The PDK used here is IHP SG13G2 with a modified .lib file: the timing, capacitance and power values were changed, while the .lef, .gds and wire RC files are unchanged. All results below are for the modified .lib, and differ from what the original PDK gives.

<file path="src/rtl/conv_sched.sv">
// Kernel-load and raster-tracking controller that sequences one conv_block.
// Loads a KxK kernel serially into shadow registers, then flags complete line-buffer windows.
module conv_sched #(
  parameter int NBIT        = 8,
  parameter int KERNEL_SIZE = 3,
  parameter int IMG_W       = 640,
  parameter int IMG_H       = 480
) (
  input  logic                                                 i_clk,
  input  logic                                                 i_rst,
  input  logic [NBIT-1:0]                                      i_coef,
  input  logic                                                 i_coef_valid,
  output logic                                                 o_coef_ready,
  output logic [KERNEL_SIZE-1:0][KERNEL_SIZE-1:0][NBIT-1:0]    o_kernel,
  output logic                                                 o_kernel_valid,
  input  logic                                                 i_pix_valid,
  output logic                                                 o_pix_ready,
  output logic                                                 o_win_valid,
  output logic [$clog2(IMG_H)-1:0]                             o_row,
  output logic [$clog2(IMG_W)-1:0]                             o_col,
  output logic                                                 o_frame_done,
  output logic                                                 o_busy
);

  localparam int KK    = KERNEL_SIZE * KERNEL_SIZE;
  localparam int IDX_W = (KK > 1) ? $clog2(KK) : 1;
  localparam int ROW_W = $clog2(IMG_H);
  localparam int COL_W = $clog2(IMG_W);

  typedef enum logic [1:0] {IDLE, LOAD, COMMIT, RUN} state_e;

  state_e                     state_q, state_d;
  logic [IDX_W-1:0]           idx_q, idx_d;
  logic [ROW_W-1:0]           row_q, row_d;
  logic [COL_W-1:0]           col_q, col_d;
  logic [KK-1:0][NBIT-1:0]    kernel_q, kernel_d;
  logic                       win_q, win_d;
  logic                       done_q, done_d;

  logic coef_acc, pix_acc, at_origin, last_col, last_row;

  // NOTE: combinational blocks use blocking '=' and assign every target a default first,
  // so no path leaves a signal unassigned and no latch is inferred.
  always_comb begin
    state_d      = state_q;
    idx_d        = idx_q;
    row_d        = row_q;
    col_d        = col_q;
    kernel_d     = kernel_q;
    win_d        = 1'b0;
    done_d       = 1'b0;
    o_coef_ready = 1'b0;

    at_origin = (row_q == '0) && (col_q == '0);
    last_col  = (col_q == COL_W'(IMG_W - 1));
    last_row  = (row_q == ROW_W'(IMG_H - 1));

    case (state_q)
      IDLE, LOAD: o_coef_ready = 1'b1;
      RUN:        o_coef_ready = at_origin;
      default:    o_coef_ready = 1'b0;
    endcase

    // A coefficient at the frame boundary takes priority and stalls the pixel.
    coef_acc    = i_coef_valid && o_coef_ready;
    o_pix_ready = (state_q == RUN) && !coef_acc;
    pix_acc     = i_pix_valid && o_pix_ready;

    if (state_q == COMMIT) state_d = RUN;

    if (coef_acc) begin
      kernel_d[idx_q] = i_coef;
      if (idx_q == IDX_W'(KK - 1)) begin
        idx_d   = '0;
        state_d = COMMIT;
      end else begin
        idx_d   = idx_q + 1'b1;
        state_d = LOAD;
      end
    end

    if (pix_acc) begin
      win_d  = (row_q >= ROW_W'(KERNEL_SIZE - 1)) && (col_q >= COL_W'(KERNEL_SIZE - 1));
      done_d = last_row && last_col;
      if (last_col) begin
        col_d = '0;
        row_d = last_row ? '0 : row_q + 1'b1;
      end else begin
        col_d = col_q + 1'b1;
      end
    end
  end

  // NOTE: the shadow kernel is a register bank, not a RAM, and is cleared by reset so
  // conv_block never sees stale coefficients after a reset.
  always_ff @(posedge i_clk or posedge i_rst) begin
    if (i_rst) begin
      state_q  <= IDLE;
      idx_q    <= '0;
      row_q    <= '0;
      col_q    <= '0;
      kernel_q <= '0;
      win_q    <= 1'b0;
      done_q   <= 1'b0;
    end else begin
      state_q  <= state_d;
      idx_q    <= idx_d;
      row_q    <= row_d;
      col_q    <= col_d;
      kernel_q <= kernel_d;
      win_q    <= win_d;
      done_q   <= done_d;
    end
  end

  assign o_kernel       = kernel_q;
  assign o_kernel_valid = (state_q == COMMIT);
  assign o_win_valid    = win_q;
  assign o_frame_done   = done_q;
  assign o_row          = row_q;
  assign o_col          = col_q;
  assign o_busy         = (state_q == LOAD) || (state_q == COMMIT);

endmodule

</file>
<file path="config.mk">
export PLATFORM = ihp-sg13g2
export DESIGN_NAME = conv_sched
export DESIGN_NICKNAME = d
export VERILOG_FILES = /design/src/rtl/conv_sched.sv
export SDC_FILE = /design/constraint.sdc
export NUM_CORES = 1
export LEC_CHECK = 0
export BUFFER_PORTS_ARGS = -buffer_cell sg13g2_buf_1
export CORE_MARGIN = 25
export CORE_UTILIZATION = 41
export CTS_CLUSTER_SIZE = 6
export DETAILED_ROUTE_END_ITERATION = 7
export LIB_FILES = /design/modified/sg13g2_stdcell_typ_1p20V_25C.lib
export SYNTH_ARGS = -nofsm -noshare
export SYNTH_HDL_FRONTEND = slang
export SYNTH_SLANG_ARGS = --single-unit
</file>
<file path="constraint.sdc">
create_clock -name i_clk -period 2.35 [get_ports i_clk]
set_input_delay 0.705 -clock i_clk [delete_from_list [all_inputs] [get_ports i_clk]]
set_output_delay 0.705 -clock i_clk [all_outputs]
set_load 0.005 [all_outputs]
</file>
<file path="ihp-sg13g2_excerpts/config.mk">
# Excerpt of ihp-sg13g2/config.mk
# A value set with ?= is a default, which the design's own settings replace.
export DONT_USE_CELLS += \
sg13g2_lgcp_1 \
sg13g2_sighold \
sg13g2_slgcp_1 \
sg13g2_dfrbp_2
export IO_PLACER_V ?= Metal2
export IO_PLACER_H ?= Metal3
export CORE_MARGIN ?= 17.5
export PLACE_DENSITY ?= 0.65
export MIN_ROUTING_LAYER    ?= Metal2
export MAX_ROUTING_LAYER    ?= Metal5
</file>
<file path="ihp-sg13g2_excerpts/tech.lef">
# Excerpt of ihp-sg13g2/lef/sg13g2_tech.lef
LAYER Metal2
  TYPE ROUTING ;
  DIRECTION VERTICAL ;
  PITCH 0.48 ;
  WIDTH 0.20 ;
END Metal2
LAYER Metal3
  TYPE ROUTING ;
  DIRECTION HORIZONTAL ;
  PITCH 0.42 ;
  WIDTH 0.20 ;
END Metal3
LAYER Metal4
  TYPE ROUTING ;
  DIRECTION VERTICAL ;
  PITCH 0.48 ;
  WIDTH 0.20 ;
END Metal4
LAYER Metal5
  TYPE ROUTING ;
  DIRECTION HORIZONTAL ;
  PITCH 0.42 ;
  WIDTH 0.20 ;
END Metal5
# Excerpt of ihp-sg13g2/lef/sg13g2_stdcell.lef
SITE CoreSite
  CLASS CORE ;
  SIZE 0.48 BY 3.78 ;
END CoreSite
</file>
<file path="ihp-sg13g2_excerpts/setRC.tcl">
# Excerpt of ihp-sg13g2/setRC.tcl
# Resistance in kohm and capacitance in pF, per um of wire. Final timing uses extracted values instead.
set_layer_rc -layer Metal2 -resistance 2.53519E-03 -capacitance 1.69121E-04
set_layer_rc -layer Metal3 -resistance 1.54329E-03 -capacitance 1.82832E-04
set_layer_rc -layer Metal4 -resistance 6.31424E-04 -capacitance 1.66454E-04
set_layer_rc -layer Metal5 -resistance 6.84051E-04 -capacitance 8.57431E-05
set_wire_rc -signal -resistance 2.07259E-03 -capacitance 1.73072E-04
set_wire_rc -clock -resistance 2.48603E-03 -capacitance 1.44812E-04
</file>
<file path="ihp-sg13g2_excerpts/modified/cells.lib">
/* modified .lib (not the original values) */
/* An excerpt, not the whole library; the values are the modified ones that the flow read. Cells:
   for some kinds of gate, the type with the most instances after synthesis of the first run. Some
   cells of the worst setup path after synthesis of the first run are included. Delay tables are
   given for some arcs of that path, cut to the rows and columns near its slews and loads. Further
   tables are examples, with their first few index points only. Other cells, attributes and tables
   are omitted. */
/* /design/modified/sg13g2_stdcell_typ_1p20V_25C.lib (modified) */
library (sg13g2_stdcell_typ_1p20V_25C) {
  delay_model : table_lookup;
  capacitive_load_unit (1,pf);
  leakage_power_unit : "1pW";
  time_unit : "1ns";
  voltage_unit : "1V";
  input_threshold_pct_fall : 50;
  input_threshold_pct_rise : 50;
  nom_voltage : 1.2;
  output_threshold_pct_fall : 50;
  output_threshold_pct_rise : 50;
  slew_lower_threshold_pct_fall : 20;
  slew_lower_threshold_pct_rise : 20;
  slew_upper_threshold_pct_fall : 80;
  slew_upper_threshold_pct_rise : 80;
  power_lut_template (POWER_7x7ds1) {
    variable_1 : input_transition_time;
    variable_2 : total_output_net_capacitance;
  }
  lu_table_template (TIMING_DELAY_7x7ds1) {
    variable_1 : input_net_transition;
    variable_2 : total_output_net_capacitance;
  }
  power_lut_template (passive_POWER_7x1ds1) {
    variable_1 : input_transition_time;
  }
  cell (sg13g2_a21oi_1) {
    area : 9.072;
    cell_leakage_power : 122.49;
    pin (Y) {
      direction : "output";
      function : "!((A1*A2)+B1)";
      max_capacitance : 0.3;
      timing () {
        related_pin : "A1";
        timing_sense : negative_unate;
        timing_type : combinational;
        cell_rise (TIMING_DELAY_7x7ds1) {
          index_1 ("0.0186, 0.0966, 0.174");
          index_2 ("0.001, 0.0234");
          values ( \
            "0.0487866, 0.185851", \
            "0.0755537, 0.219608", \
            "0.0902061, 0.24799" \
          );
        }
      }
    }
    pin (A1) {
      direction : "input";
      capacitance : 0.00379754;
    }
    pin (A2) {
      direction : "input";
      capacitance : 0.00384236;
    }
    pin (B1) {
      direction : "input";
      capacitance : 0.00362665;
    }
  }
  cell (sg13g2_and2_1) {
    area : 9.072;
    cell_leakage_power : 200.911;
    pin (X) {
      direction : "output";
      function : "(A*B)";
      max_capacitance : 0.3;
    }
    pin (A) {
      direction : "input";
      capacitance : 0.0033816;
    }
    pin (B) {
      direction : "input";
      capacitance : 0.00337304;
    }
  }
  cell (sg13g2_and3_1) {
    area : 12.7008;
    pin (X) {
      direction : "output";
      function : "(A*B*C)";
      max_capacitance : 0.3;
      timing () {
        related_pin : "C";
        timing_sense : positive_unate;
        timing_type : combinational;
        cell_fall (TIMING_DELAY_7x7ds1) {
          index_1 ("0.0186, 0.0966");
          index_2 ("0.001, 0.0234");
          values ( \
            "0.0656686, 0.121418", \
            "0.102218, 0.15865" \
          );
        }
      }
    }
    pin (A) {
      direction : "input";
      capacitance : 0.00337251;
    }
    pin (B) {
      direction : "input";
      capacitance : 0.00334417;
    }
    pin (C) {
      direction : "input";
      capacitance : 0.0033549;
    }
  }
  cell (sg13g2_buf_1) {
    area : 7.2576;
    pin (X) {
      direction : "output";
      function : "A";
      max_capacitance : 0.3;
      timing () {
        related_pin : "A";
        timing_sense : positive_unate;
        timing_type : combinational;
        cell_rise (TIMING_DELAY_7x7ds1) {
          index_1 ("0.0186, 0.0966");
          index_2 ("0.001, 0.0234, 0.039");
          values ( \
            "0.0318086, 0.0738016, 0.10169", \
            "0.0531036, 0.0955059, 0.12344" \
          );
        }
      }
    }
    pin (A) {
      direction : "input";
      capacitance : 0.00226339;
    }
  }
  cell (sg13g2_buf_8) {
    area : 23.5872;
    cell_leakage_power : 741.178;
    pin (X) {
      direction : "output";
      function : "A";
      max_capacitance : 2.4;
    }
    pin (A) {
      direction : "input";
      capacitance : 0.00856578;
    }
  }
  cell (sg13g2_dfrbpq_1) {
    area : 48.9888;
    cell_leakage_power : 801.51;
    pin (Q) {
      direction : "output";
      function : "IQ";
      max_capacitance : 0.3;
      timing () {
        related_pin : "CLK";
        timing_sense : non_unate;
        timing_type : rising_edge;
        cell_rise (TIMING_DELAY_7x7ds1) {
          index_1 ("0.0186, 0.0966, 0.174");
          index_2 ("0.001, 0.0234");
          values ( \
            "0.115671, 0.163951", \
            "0.143473, 0.192179", \
            "0.162468, 0.211085" \
          );
        }
      }
    }
    pin (CLK) {
      direction : "input";
      capacitance : 0.00254811;
      internal_power () {
        rise_power (passive_POWER_7x1ds1) {
          index_1 ("0.0186, 0.0966, 0.174");
          values ( \
            "0.0186691, 0.0180162, 0.0180609" \
          );
        }
      }
    }
    pin (D) {
      direction : "input";
      capacitance : 0.00130605;
    }
    pin (RESET_B) {
      direction : "input";
      capacitance : 0.00467973;
    }
    ff (IQ,IQN) {
      clear : "RESET_B'";
      clocked_on : "CLK";
      next_state : "D";
    }
  }
  cell (sg13g2_inv_1) {
    area : 5.4432;
    cell_leakage_power : 84.4243;
    pin (Y) {
      direction : "output";
      function : "!(A)";
      max_capacitance : 0.3;
      timing () {
        related_pin : "A";
        timing_sense : negative_unate;
        timing_type : combinational;
        cell_rise (TIMING_DELAY_7x7ds1) {
          index_1 ("0.0186, 0.0966");
          index_2 ("0.001, 0.0234");
          values ( \
            "0.0164518, 0.0679175", \
            "0.0318667, 0.101903" \
          );
        }
      }
    }
    pin (A) {
      direction : "input";
      capacitance : 0.00272408;
    }
  }
  cell (sg13g2_mux2_1) {
    area : 18.144;
    cell_leakage_power : 374.435;
    pin (X) {
      direction : "output";
      function : "(!S*A0)+(S*A1)";
      max_capacitance : 0.3;
      timing () {
        related_pin : "A0";
        timing_sense : positive_unate;
        timing_type : combinational;
        cell_rise (TIMING_DELAY_7x7ds1) {
          index_1 ("0.0186, 0.0966, 0.174");
          index_2 ("0.001, 0.0234, 0.039");
          values ( \
            "0.0443246, 0.0839456, 0.10885", \
            "0.0642493, 0.104057, 0.129016", \
            "0.0778078, 0.118117, 0.143155" \
          );
        }
      }
      internal_power () {
        related_pin : "S";
        rise_power (POWER_7x7ds1) {
          index_1 ("0.0186, 0.0966");
          index_2 ("0.001, 0.0234, 0.039");
          values ( \
            "0.0107106, 0.0111597, 0.0111921", \
            "0.0106028, 0.0110291, 0.0110981" \
          );
        }
      }
    }
    pin (A0) {
      direction : "input";
      capacitance : 0.0025303;
    }
    pin (A1) {
      direction : "input";
      capacitance : 0.002625;
    }
    pin (S) {
      direction : "input";
      capacitance : 0.00459578;
    }
  }
  cell (sg13g2_nand2_1) {
    area : 7.2576;
    cell_leakage_power : 132.43;
    pin (Y) {
      direction : "output";
      function : "!(A*B)";
      max_capacitance : 0.3;
    }
    pin (A) {
      direction : "input";
      capacitance : 0.00320338;
    }
    pin (B) {
      direction : "input";
      capacitance : 0.00330571;
    }
  }
  cell (sg13g2_nand3_1) {
    area : 9.072;
    pin (Y) {
      direction : "output";
      function : "!(A*B*C)";
      max_capacitance : 0.3;
      timing () {
        related_pin : "A";
        timing_sense : negative_unate;
        timing_type : combinational;
        cell_fall (TIMING_DELAY_7x7ds1) {
          index_1 ("0.0186, 0.0966");
          index_2 ("0.001, 0.0234");
          values ( \
            "0.0294328, 0.120763", \
            "0.0465118, 0.145444" \
          );
        }
      }
    }
    pin (A) {
      direction : "input";
      capacitance : 0.00319654;
    }
    pin (B) {
      direction : "input";
      capacitance : 0.00334053;
    }
    pin (C) {
      direction : "input";
      capacitance : 0.00330688;
    }
  }
  cell (sg13g2_nor2_1) {
    area : 7.2576;
    cell_leakage_power : 125.214;
    pin (Y) {
      direction : "output";
      function : "!(A+B)";
      max_capacitance : 0.3;
      timing () {
        related_pin : "A";
        timing_sense : negative_unate;
        timing_type : combinational;
        cell_rise (TIMING_DELAY_7x7ds1) {
          index_1 ("0.0186, 0.0966");
          index_2 ("0.001, 0.0234");
          values ( \
            "0.0314609, 0.129688", \
            "0.049208, 0.15303" \
          );
        }
      }
    }
    pin (A) {
      direction : "input";
      capacitance : 0.00307109;
    }
    pin (B) {
      direction : "input";
      capacitance : 0.00294825;
    }
  }
  cell (sg13g2_o21ai_1) {
    area : 9.072;
    cell_leakage_power : 278.608;
    pin (Y) {
      direction : "output";
      function : "!((A1+A2)*B1)";
      max_capacitance : 0.3;
      timing () {
        related_pin : "A1";
        timing_sense : negative_unate;
        timing_type : combinational;
        cell_rise (TIMING_DELAY_7x7ds1) {
          index_1 ("0.0186, 0.0966, 0.174");
          index_2 ("0.001, 0.0234");
          values ( \
            "0.0501311, 0.16772", \
            "0.0715112, 0.192024", \
            "0.085413, 0.212824" \
          );
        }
      }
    }
    pin (A1) {
      direction : "input";
      capacitance : 0.00438302;
    }
    pin (A2) {
      direction : "input";
      capacitance : 0.00434278;
    }
    pin (B1) {
      direction : "input";
      capacitance : 0.00417252;
    }
  }
  cell (sg13g2_or4_1) {
    area : 14.5152;
    cell_leakage_power : 196.092;
    pin (X) {
      direction : "output";
      function : "(A+B+C+D)";
      max_capacitance : 0.3;
      timing () {
        related_pin : "A";
        timing_sense : positive_unate;
        timing_type : combinational;
        cell_rise (TIMING_DELAY_7x7ds1) {
          index_1 ("0.0186, 0.0966, 0.174");
          index_2 ("0.001, 0.0234");
          values ( \
            "0.063497, 0.12896", \
            "0.103992, 0.169311", \
            "0.131975, 0.198455" \
          );
        }
      }
    }
    pin (A) {
      direction : "input";
      capacitance : 0.00248434;
    }
    pin (B) {
      direction : "input";
      capacitance : 0.00239726;
    }
    pin (C) {
      direction : "input";
      capacitance : 0.00236581;
    }
    pin (D) {
      direction : "input";
      capacitance : 0.002287;
    }
  }
  cell (sg13g2_xor2_1) {
    area : 14.5152;
    cell_leakage_power : 391.812;
    pin (X) {
      direction : "output";
      function : "(A^B)";
      max_capacitance : 0.3;
      timing () {
        related_pin : "A";
        timing_sense : non_unate;
        timing_type : combinational;
        cell_rise (TIMING_DELAY_7x7ds1) {
          index_1 ("0.0186, 0.0966, 0.174");
          index_2 ("0.001, 0.0234");
          values ( \
            "0.0534408, 0.173507", \
            "0.079479, 0.203628", \
            "0.0954135, 0.228983" \
          );
        }
      }
      internal_power () {
        related_pin : "B";
        rise_power (POWER_7x7ds1) {
          index_1 ("0.0186, 0.0966, 0.174");
          index_2 ("0.001, 0.0234, 0.039");
          values ( \
            "0.00756998, 0.00712394, 0.00689333", \
            "0.0068276, 0.00676847, 0.00661947", \
            "0.00666179, 0.00668436, 0.00657501" \
          );
        }
      }
    }
    pin (A) {
      direction : "input";
      capacitance : 0.0075263;
    }
    pin (B) {
      direction : "input";
      capacitance : 0.00672765;
    }
  }
}
</file>
(results with the modified .lib)
# Word-level counts from Yosys, hierarchy flattened
# Index checks and enable logic that the tools add are counted.
[word_totals] ff_bits=99 inputBits=12 out_inout_bits=97 elab_cells=55
[classes] addsub=3 magnitude_cmp=4 n_eq_ne=6 muxes=12 n_reduce_logical=15
[ops] operator="bitwise mux 72 bit" n=1
[ops] operator="demux 8 bit (select 4 bit)" n=1
[ops] operator="adder 10 x 1 -> 10 bit, second input constant" n=1
[ops] operator="== test 10 bit, second input constant" n=1
[ops] operator=">= comparator 10 x 2 -> 1 bit, second input constant" n=1
[ops] operator="zero test 10 bit" n=1
[ops] operator="2-to-1 mux 10 bit" n=1
[ops] operator="adder 9 x 1 -> 9 bit, second input constant" n=1
[ops] operator="== test 9 bit, second input constant" n=1
[ops] operator=">= comparator 9 x 2 -> 1 bit, second input constant" n=1
[ops] operator="zero test 9 bit" n=1
[ops] operator="2-to-1 mux 9 bit" n=1
[ops] operator="2-to-1 mux 8 bit" n=1
[ops] operator="logical AND 1 bit" n=7
[ops] operator="2-to-1 mux 2 bit" n=3
[ops] operator="< comparator 4 x 5 -> 1 bit, second input constant" n=1
[ops] operator="adder 4 x 1 -> 4 bit, second input constant" n=1
[ops] operator="== test 2 bit, second input constant" n=2
[ops] operator="== test 4 bit, second input constant" n=1
[ops] operator=">= comparator 4 x 1 -> 1 bit, second input constant" n=1
[ops] operator="2-to-1 mux 4 bit" n=1
[ops] operator="== test 2 x 1 -> 1 bit, second input constant" n=1
[ops] operator="zero test 2 bit" n=1
[ops] operator="2-to-1 mux 1 bit" n=2
[ops] operator="other kinds (6)" n=6

# Longest topological paths before layout
# Gate-level depths: netlist of the first run.
[depth] ltp_word=8 depth_mapped=9 ltp_nobuf=6

# Worst setup path before layout of the first run
# OpenSTA, ideal clock, no wires.
[synth_path] kind="input to output" start="input port i_coef_valid" end="output port o_pix_ready" arrival_time_ns=0.978 path_slack_ns=0.667 cell_stages=3 path_cell_list="buf_1 -> nand3_1 -> and3_1"
[synth_between] elab_chain_len=3
[synth_lines] item="from (decl)" line_no="12" source="input logic i_coef_valid,"
[synth_lines] item="logical AND 1 bit" line_no="65" source="coef_acc = i_coef_valid && o_coef_ready;"
[synth_lines] item="zero test 1 bit" line_no="66" source="o_pix_ready = (state_q == RUN) && !coef_acc;"
[synth_lines] item="logical AND 1 bit" line_no="66"
[synth_lines] item="to (decl)" line_no="17" source="output logic o_pix_ready,"
# No other way between the ends.

# Final worst setup path of the first run
# Ends and elaborated chain as after synthesis.

# Use of the excerpt's cells after synthesis of the first run
[synth_cell_usage] lib_cell="dfrbpq_1" n=99 area_um2=4849.9
[synth_cell_usage] lib_cell="mux2_1" n=74 area_um2=1342.7
[synth_cell_usage] lib_cell="nand2_1" n=14 area_um2=101.6
[synth_cell_usage] lib_cell="nand3_1" n=11 area_um2=99.8
[synth_cell_usage] lib_cell="nor2_1" n=11 area_um2=79.8
[synth_cell_usage] lib_cell="inv_1" n=9 area_um2=49.0
[synth_cell_usage] lib_cell="xor2_1" n=8 area_um2=116.1
[synth_cell_usage] lib_cell="o21ai_1" n=8 area_um2=72.6
[synth_cell_usage] lib_cell="and2_1" n=5 area_um2=45.4
[synth_cell_usage] lib_cell="buf_8" n=4 area_um2=94.3
[synth_cell_usage] lib_cell="and3_1" n=4 area_um2=50.8
[synth_cell_usage] lib_cell="a21oi_1" n=4 area_um2=36.3
[synth_cell_usage] lib_cell="buf_1" n=3 area_um2=21.8
[synth_cell_usage] lib_cell="or4_1" n=1 area_um2=14.5
[synth_cell_usage] lib_cell="types not in the excerpt (20)" n=52 area_um2=655.0
[synth_cell_usage] lib_cell="total" n=307 area_um2=7629.6

# Worst setup path after synthesis of the first run, arc by arc
# OpenSTA, ideal clock, no wires.
[synth_path_start] kind="input to output" port_arrival_ns=0.7050
[synth_path_arcs] lib_cell="buf_1" pins="A->X" edge_in_out="rise->rise" input_slew_ns=0.0000 fanout=10 load_cap_pF=0.0324 arc_delay_ns=0.0848
[synth_path_arcs] lib_cell="nand3_1" pins="A->Y" edge_in_out="rise->fall" input_slew_ns=0.0896 fanout=3 load_cap_pF=0.0100 arc_delay_ns=0.0844
[synth_path_arcs] lib_cell="and3_1" pins="C->X" edge_in_out="fall->fall" input_slew_ns=0.0792 fanout=1 load_cap_pF=0.0050 arc_delay_ns=0.1041
[synth_path_end] arrival_time_ns=0.9783 t_required_ns=1.6450 path_slack_ns=0.6667

(results with the modified .lib)
==> run_results.csv, run 1 <==
group,metric,value,unit
status,status,"finished, violations left",
status,violations,"max-fanout violations",
detailed_routing,ant_nets,0,
floorplanning,die_w,186.4,um
floorplanning,row_count,35,
pwr,switching_power,1.161,mW
sta,setup_viol,0,
clock_tree,postCtsSetupRepairBufs,0,
pwr,clock_power_share,0.159,
clock_tree,cts_buffers,17,
sta,rsz0062_at_grt,"false",
global_route,grt_max_degree,17,
pwr,power.share.combinational,0.161,
final_layout,multi_input_comb_area,0.002524,mm2
detailed_routing,drt_pass1_iterations,4,
hold_path,hold_class,"reg -> reg",
sta,clock_skew,7.208,ps
clock_tree,cts.repair.resized,0,
detailed_routing,wl_metal4,110,um
floorplanning,die-area,0.03475,mm2
floorplanning,core,0.01797,mm2
final_layout,fillers,999,
clock_tree,cts_tree,"built",
logic_synthesis,synth_cell_types,34,
setup_path,start_kind,"input pin",
detailed_routing,wl_per_cell,32.95,um
detailed_routing,drc,0,
sta,fmax,568.3,MHz
logic_synthesis,syn_nets,319,
logic_synthesis,synthFlopType,"dfrbpq_1",
pwr,pwr-share-seq,0.680,
global_route,antenna_found_initial,0,
clock_tree,cts.sink_count,99,
pwr,ir_drop,7.640,mV
sta,fin_setup_tns,0,ps
sta,slew_headroom,0.8032,
logic_synthesis,yosys_warnings,1,
detailed_routing,viasPerCell,6.015,
logic_synthesis,syn_inst,307,
logic_synthesis,synth_top_area_frac,0.6357,
pwr,p_int,7.214,mW
clock_tree,cts_root_buf,"buf_4",
global_route,grt_pass1_vias,3039,
sta,drv_fanout,1,
sta,fin_crit,1760,ps
floorplanning,tap_cells,0,
pwr,switching_share,0.1386,
setup_path,crit_fanout,7,
setup_path,crit_type,"in -> out",
clock_tree,clk_transition_reported_paths,20,ps
clock_tree,clk_latency,200,ps
sta,hold_viol,0,
pwr,power_density,942.8,mW/mm2
logic_synthesis,netlist_area,0.007630,mm2
logic_synthesis,yosysSeqAreaShare,0.6357,
clock_tree,ctsHoldBuffers,0,
pwr,power,8.375,mW
final_layout,n_antenna_cell,0,
logic_synthesis,yosysTopAreaCell,"dfrbpq_1",
logic_synthesis,ys_top_cells_by_area,"dfrbpq_1 (64%), mux2_1 (18%), xor2_1 (1.5%), nand2_1 (1.3%), xnor2_1 (1.3%)",
floorplanning,start_util,0.4245,
clock_tree,cts_buffer_depth,2,
sta,hold_ws,207.1,ps
pwr,cellLeakagePower,908.3,nW
setup_path,endpoint_kind,"output pin",
clock_tree,h-tree-depth,4,
setup_path,required,1640,ps
detailed_routing,wl_metal3,7284,um
floorplanning,die_y,186.4,um
place,portBuffers,108,
place,place_hpwl,11830,um
global_route,grt_pass1_wl,22320,um
sta,maxSlewViolCount,0,
setup_path,cp.arrival,1050,ps
flow_run,maxCapViolCount,0,
global_route,overflow,0,
logic_synthesis,yosysMostFrequentCell,"dfrbpq_1",
sta,worst_pin_slew,493.6,ps
detailed_routing,metal2_length,7730,um
final_layout,nNetsFinal,460,
detailed_routing,routed_wl,15130,um
detailed_routing,drt-initial-drc-count,140,
logic_synthesis,syn_avg_cell_area,24.85,um2
final_layout,drive_gt1_frac,0.05664,
sta,post-route-period-util,0.7488,
global_route,grt_util_all_layers,0.05887,
logic_synthesis,ys_top_cells_by_count,"dfrbpq_1 (99), mux2_1 (74), nand2_1 (14), nand3_1 (11), nor2_1 (11)",
final_layout,syn_to_final_growth,16.43,%
detailed_routing,via_count,2761,
place,place.gp.congestion,0.5251,
floorplanning,ios,109,
logic_synthesis,ys_seq_elements,99,
final_layout,regArea,0.004850,mm2
[logic make-up (layout without fill, tap and decap cells)]
logic type / count (synthesis) / after routing / synth area share
xor gates and xnor gates: 15 / 15 / 0.02854
AOI/OAI and AO/OA: 16 / 16 / 0.02140
DFF: 99 / 99 / 0.6357
and+or+nand+nor: 78 / 78 / 0.1023
muxes: 75 / 75 / 0.1786
buffers and inverters: 24 / 176 / 0.03353
[metal layers]
| metal | up-vias | track usage | part of all wire |
|---|---|---|---|
| Metal5 | - | 0 | 0 |
| Metal1 | 1450 | - | - |
| Metal4 | 0 | 0 | 0.0073 |
| Metal3 | 19 | 0.1001 | 0.48 |
| Metal2 | 1292 | 0.1395 | 0.51 |
[power groups by stage]
stage               logic (mW)  clock network [mW]  registers (mW)
finish                    1.35                1.33            5.70
floorplan                0.765                   0            5.67
CTS                       1.40                1.36            5.71
detailed placement        1.39                   0            5.74
global placement          1.37                   0            5.72
global route              1.49                1.41            5.76
[worst max-delay path: stages]
cell and delay (ps):
buf_1 90, nand3_1 100, and3_1 110, buf_1 50
[placed cells by master (no fill, tap or decap), drive strengths merged, types with 5 or more instances in the layout]
| cell type | synthesis | final |
|---|---|---|
| a21oi | 5 | 5 |
| and2 | 5 | 5 |
| buf | 14 | 153 |
| dfrbpq | 99 | 99 |
| inv | 10 | 23 |
| mux2 | 75 | 75 |
| nand2 | 15 | 15 |
| nand3 | 11 | 11 |
| nand4 | 5 | 5 |
| nor2 | 11 | 11 |
| nor3 | 8 | 8 |
| nor4 | 5 | 5 |
| o21ai | 8 | 8 |
| xnor2 | 7 | 7 |
| xor2 | 8 | 8 |
[cell type report]
| type | count | area share |
|---|---|---|
| clock buffers | 17 | 0.04412 |
| flip-flops and latches | 99 | 0.5460 |
| inverters | 10 | 0.006740 |
| clock inverters | 13 | 0.007966 |
| multi-input cells | 184 | 0.2841 |
| repair buffers | 136 | 0.1111 |
[final timing paths]
kind	slack [ps]	cells after the start	from	end
min reg2reg	210	1	o_kernel[25]	o_kernel[25]
max reg2reg	970	6	o_row[4]	o_kernel[26]
max in group asynchronous	1210	5	i_rst	o_kernel[68]
max	590	4	i_coef_valid	o_pix_ready
min	210	1	o_kernel[25]	o_kernel[25]
min in group asynchronous	720	2	i_rst	o_kernel[43]
[per-stage QoR]
step / cell area, um2 / cells / util / worst slack, ps
floorplan: 7630 / 307 / - / 285.0
global placement: 8421 / 429 / 0.4686 / 606.1
detailed placement: 8421 / 429 / 0.4686 / 583.8
CTS: 8883 / 459 / 0.4943 / 581.6
global route: 8883 / 459 / 0.4943 / 519.9
finish: 8883 / 459 / 0.4943 / 590.4
[sequential cells by signal, summed over array words and instances, names as in the netlist]
name	cells
o_row	9
o_frame_done	1
o_win_valid	1
state_q	2
idx_q	4
o_kernel	72
o_col	10
(Power assumes the default switching activity.)
==> run 2: changes to the inputs <==
- clock period: 2.35 -> 1.8 ns (I/O delays scaled with it)
(results with the modified .lib)
==> run 2 against run 1 <==
Compared with the run above:
- sequential share of layout area shrank 0.42 points
- the flow still finishes with violations (max-fanout violations)
- critical path type is now reg -> out
- register-to-register slack lost 550 ps
- clock power rose by 29%
- die area unchanged
==> run_results.csv, run 2 (synthesized netlist as in run 1, its figures left out) <==
group,metric,value,unit
setup_path,crit_fanout,5,
detailed_routing,drt-initial-drc-count,117,
detailed_routing,drc,0,
pwr,power,10.92,mW
sta,post-route-period-util,0.8790,
floorplanning,ios,109,
detailed_routing,viasPerCell,5.942,
clock_tree,cts.sink_count,99,
clock_tree,cts.repair.resized,0,
setup_path,crit_path_top_delay_cell,"and4_1",
status,violations,"max-fanout violations",
setup_path,critPathCapture,"o_pix_ready",
floorplanning,tap_cells,0,
setup_path,slowest_delay,230,ps
clock_tree,cts_root_buf,"buf_4",
setup_path,crit_type,"reg -> out",
sta,setup_viol,0,
global_route,grt_util_all_layers,0.05962,
setup_path,start_kind,"flop",
detailed_routing,ant_nets,0,
setup_path,rr_worst_depth,8,
global_route,overflow,0,
sta,rsz0062_at_grt,"false",
floorplanning,die-area,0.03475,mm2
clock_tree,h-tree-depth,4,
detailed_routing,wl_per_cell,32.64,um
clock_tree,cts_tree,"built",
floorplanning,die_y,186.4,um
sta,worst_pin_slew,306.7,ps
global_route,grt_max_degree,17,
floorplanning,start_util,0.4245,
clock_tree,ctsHoldBuffers,0,
clock_tree,postCtsSetupRepairBufs,0,
setup_path,endpoint_kind,"output pin",
flow_run,maxCapViolCount,0,
floorplanning,core,0.01797,mm2
pwr,power_density,1220,mW/mm2
sta,clock_skew,3.367,ps
final_layout,final_cell_mix,"buf_1 (144), dfrbpq_1 (99), mux2_1 (74), inv_1 (21), buf_8 (16)",
final_layout,syn_to_final_growth,17.34,%
detailed_routing,routed_wl,15280,um
floorplanning,die_w,186.4,um
pwr,ir_drop,10.46,mV
floorplanning,row_count,35,
place,place_hpwl,11910,um
sta,slew_headroom,0.8777,
place,portBuffers,108,
setup_path,rr_endpoint,"o_kernel[34]",
final_layout,nNetsFinal,469,
setup_path,required,1260,ps
global_route,grt_pass1_vias,3102,
sta,hold_viol,0,
sta,maxSlewViolCount,0,
sta,drv_fanout,1,
final_layout,fillers,981,
clock_tree,cts_buffer_depth,2,
hold_path,hold_class,"reg -> reg",
sta,fmax,632.1,MHz
place,place.gp.congestion,0.5200,
global_route,antenna_found_initial,0,
final_layout,layout_commonest_cell,"buf_1",
status,status,"finished, violations left",
final_layout,drive_gt1_frac,0.05983,
setup_path,cp.arrival,1040,ps
clock_tree,cts_buffers,17,
setup_path,r2r_slack,420,ps
detailed_routing,drt_pass1_iterations,4,
final_layout,largest_reg_flops,72,
clock_tree,clk_latency,200,ps
setup_path,setup.worst_path.start,"o_row[3]",
setup_path,crit_chain,"nor4_1 -> and4_1 -> nand3_1 -> and3_1 -> buf_1",
detailed_routing,via_count,2781,
clock_tree,clk_transition_reported_paths,20,ps
global_route,grt_pass1_wl,22780,um
sta,fin_setup_tns,0,ps
pwr,cellLeakagePower,906.1,nW
sta,fin_crit,1582,ps
final_layout,n_antenna_cell,0,
setup_path,timing.rr.start,"o_col[9]",
==> run 2: changes by cell type in the layout (fill, tap and decap cells not counted) <==
cell / delta
inv_1: -1
buf_2: +1
inv_2: +1
buf_1: +8
==> run 2: power breakdown <==
part	total [mW]	switching, mW	internal, mW
clock network	1.72	0.520	1.20
logic	1.76	0.621	1.14
registers	7.44	0.353	7.09
total	10.9	1.49	9.43
==> run 2: critical path: cells and delay by family, from the launching register on <==
kind | cells | cell delay (ps)
AND/OR/NAND/NOR | 4 | 620
flip-flops | 1 | 160
buffers and inverters | 1 | 50
==> run 2: worst min path at each step <==
stage                       from           end  cells past startpoint
floorplan           o_kernel[40]  o_kernel[40]                      1
global placement    o_kernel[58]  o_kernel[58]                      1
detailed placement  o_kernel[51]  o_kernel[51]                      1
CTS                 o_kernel[50]  o_kernel[50]                      1
global route        o_kernel[44]  o_kernel[44]                      1
finish              o_kernel[56]  o_kernel[56]                      1
==> run 2: through the flow <==
| stage | util | setup slack (ps) | hold slack, ps | area, um2 | instances |
|---|---|---|---|---|---|
| 6_report | 0.4981 | 217.9 | 207.6 | 8952 | 468 |
| 5_1_grt | 0.4981 | 126.5 | 211.7 | 8952 | 468 |
| 4_1_cts | 0.4981 | 218.4 | 208.8 | 8952 | 468 |
| 3_5_place_dp | 0.4724 | 316.1 | 204.2 | 8490 | 438 |
| 3_3_place_gp | 0.4724 | 371.4 | 203.5 | 8490 | 438 |
| 2_1_floorplan | - | 446.7 | 203.8 | 7631 | 307 |
==> run 2: layer usage <==
layer,routed length [um],global-route usage,vias to the layer above
Metal1,-,-,1471
Metal2,7746,0.1397,1300
Metal3,7466,0.1025,10
Metal4,62,0,0
Metal5,0,0,-
==> run 2: cell type report <==
class                      count  area, um2  area share
multi-input combinational    184       2524      0.2819
inverter                      10      61.69    0.006891
sequential                    99       4850      0.5418
timing repair buffer         145       1054      0.1178
clock inverter                13      70.76    0.007904
clock buffer                  17      391.9     0.04378
==> run 3: changes to the inputs <==
==> constraint.sdc (replaced) <==
create_clock -name i_clk -period 1.7 [get_ports i_clk]
set_input_delay 0.34 -clock i_clk [delete_from_list [all_inputs] [get_ports i_clk]]
set_output_delay 0.34 -clock i_clk [all_outputs]
set_load 0.1 [all_outputs]
(results with the modified .lib)
==> run 3 against run 2 <==
Compared with the run above:
- the flow still finishes with violations (max-fanout violations)
- sequential power rose by 5.8%
- sequential cell count is the same
- first-iteration DRC count is 4.3% lower
- highest routed layer unchanged
- power up 34%
- critical path depth did not move
- critical path type unchanged
- non-clock buffer count decreased by 3
- final area shrank 0.28%
- via count shrank 1.4%
- worst hold slack worse by 1.1 ps
- clock-buffer cell count stayed put
- setup slack got worse by 45 ps
==> run_results.csv, run 3 (synthesized netlist as in run 1, its figures left out) <==
group,metric,value,unit
status,status,"finished, violations left",
status,violations,"max-fanout violations",
global_route,overflow,0,
clock_tree,clk_transition_reported_paths,20,ps
sta,fmax,654.9,MHz
final_layout,n_antenna_cell,0,
pwr,power_density,1636,mW/mm2
flow_run,maxCapViolCount,0,
floorplanning,die-area,0.03475,mm2
sta,fin_crit,1527,ps
detailed_routing,drt_pass1_iterations,4,
clock_tree,ctsHoldBuffers,0,
setup_path,start_kind,"flop",
clock_tree,cts_buffers,17,
sta,maxSlewViolCount,0,
clock_tree,cts_tree,"built",
floorplanning,ios,109,
detailed_routing,ant_nets,0,
global_route,grt_pass1_vias,3039,
global_route,antenna_found_initial,0,
setup_path,slowest_delay,230,ps
final_layout,nNetsFinal,466,
setup_path,cp.arrival,1190,ps
setup_path,cp_top_family,"simple AND/OR/NAND/NOR gates",
place,portBuffers,108,
sta,fin_setup_tns,0,ps
pwr,power,14.60,mW
place,place_hpwl,11720,um
final_layout,layout_commonest_cell,"buf_1",
detailed_routing,drc,0,
clock_tree,h-tree-depth,4,
global_route,grt_max_degree,17,
setup_path,crit_path_top_delay_cell,"buf_1",
detailed_routing,viasPerCell,5.897,
hold_path,hold_class,"reg -> reg",
floorplanning,tap_cells,0,
floorplanning,row_count,35,
pwr,cellLeakagePower,909.0,nW
final_layout,final_cell_area,0.008927,mm2
sta,worst_pin_slew,290.0,ps
clock_tree,clk_latency,200,ps
sta,hold_viol,0,
clock_tree,postCtsSetupRepairBufs,0,
place,place.gp.congestion,0.5224,
detailed_routing,wl_per_cell,31.97,um
place,dpl-instance-area,0.008464,mm2
sta,slew_headroom,0.8843,
setup_path,required,1360,ps
final_layout,largest_reg_flops,72,
setup_path,crit_fanout,6,
detailed_routing,drt-initial-drc-count,112,
sta,clock_skew,10.50,ps
pwr,ir_drop,7.662,mV
sta,rsz0062_at_grt,"false",
global_route,grt_util_all_layers,0.05810,
clock_tree,cts.sink_count,99,
global_route,grt_pass1_wl,22150,um
sta,post-route-period-util,0.8981,
final_layout,final_cell_mix,"buf_1 (142), dfrbpq_1 (99), mux2_1 (74), inv_1 (22), buf_8 (16)",
detailed_routing,routed_wl,14860,um
sta,setup_viol,0,
clock_tree,cts_buffer_depth,2,
floorplanning,start_util,0.4245,
setup_path,path_buf_inv,2,
detailed_routing,via_count,2742,
sta,drv_fanout,1,
floorplanning,die_y,186.4,um
floorplanning,core,0.01797,mm2
setup_path,crit_chain,"or4_1 -> nor4_2 -> a21oi_2 -> inv_4 -> buf_1",
setup_path,endpoint_kind,"output pin",
final_layout,syn_to_final_growth,17.00,%
setup_path,crit_type,"reg -> out",
clock_tree,cts.repair.resized,0,
clock_tree,cts_root_buf,"buf_4",
final_layout,drive_gt1_frac,0.05591,
floorplanning,die_w,186.4,um
==> run 3: cell types whose count changed in the layout (fill, tap and decap cells not counted) <==
cell | before | now
buf_2 | 1 | 0
buf_1 | 144 | 142
inv_1 | 21 | 22
inv_2 | 1 | 0
==> run 3: worst paths after layout <==
kind                                end  slack (ps)  cells after the start          from
setup / recovery           o_coef_ready         170                      5      o_col[9]
hold / removal             o_kernel[42]         210                      1  o_kernel[42]
setup reg to reg           o_kernel[46]         330                      7      o_col[9]
hold reg to reg            o_kernel[42]         210                      1  o_kernel[42]
max in group asynchronous  o_kernel[60]         940                      5         i_rst
min in group asynchronous  o_kernel[26]         360                      2         i_rst
==> run 3: cell type report <==
class / instances / area (um2)
Inverter: 10 / 59.88
Multi-Input combinational cell: 184 / 2524
Fill cell: 975 / 9045
Sequential cell: 99 / 4850
Clock buffer: 17 / 391.9
Clock inverter: 13 / 70.76
Timing Repair Buffer: 142 / 1031
==> run 3: stage by stage <==
step | util | setup slack [ps] | hold slack, ps | cells
3_3_place_gp | 0.4710 | 375.9 | 203.2 | 435
3_5_place_dp | 0.4710 | 338.0 | 204.2 | 435
5_1_grt | 0.4967 | 63.23 | 211.4 | 465
2_1_floorplan | - | 0.03997 | 231.5 | 307
4_1_cts | 0.4967 | 147.8 | 208.8 | 465
6_report | 0.4967 | 173.1 | 206.5 | 465
==> run 3: per-layer routing <==
metal / track usage / share of wire / routed length, um
Metal3: 0.09961 / 0.48 / 7180
Metal2: 0.1366 / 0.51 / 7653
Metal5: 0 / 0 / 0
Metal4: 0 / 0.0020 / 30
==> run 3: power by group <==
group	internal [mW]	switching, mW	total (mW)
clock	1.27	0.556	1.83
sequential	7.51	0.369	7.87
combinational	1.21	3.69	4.90
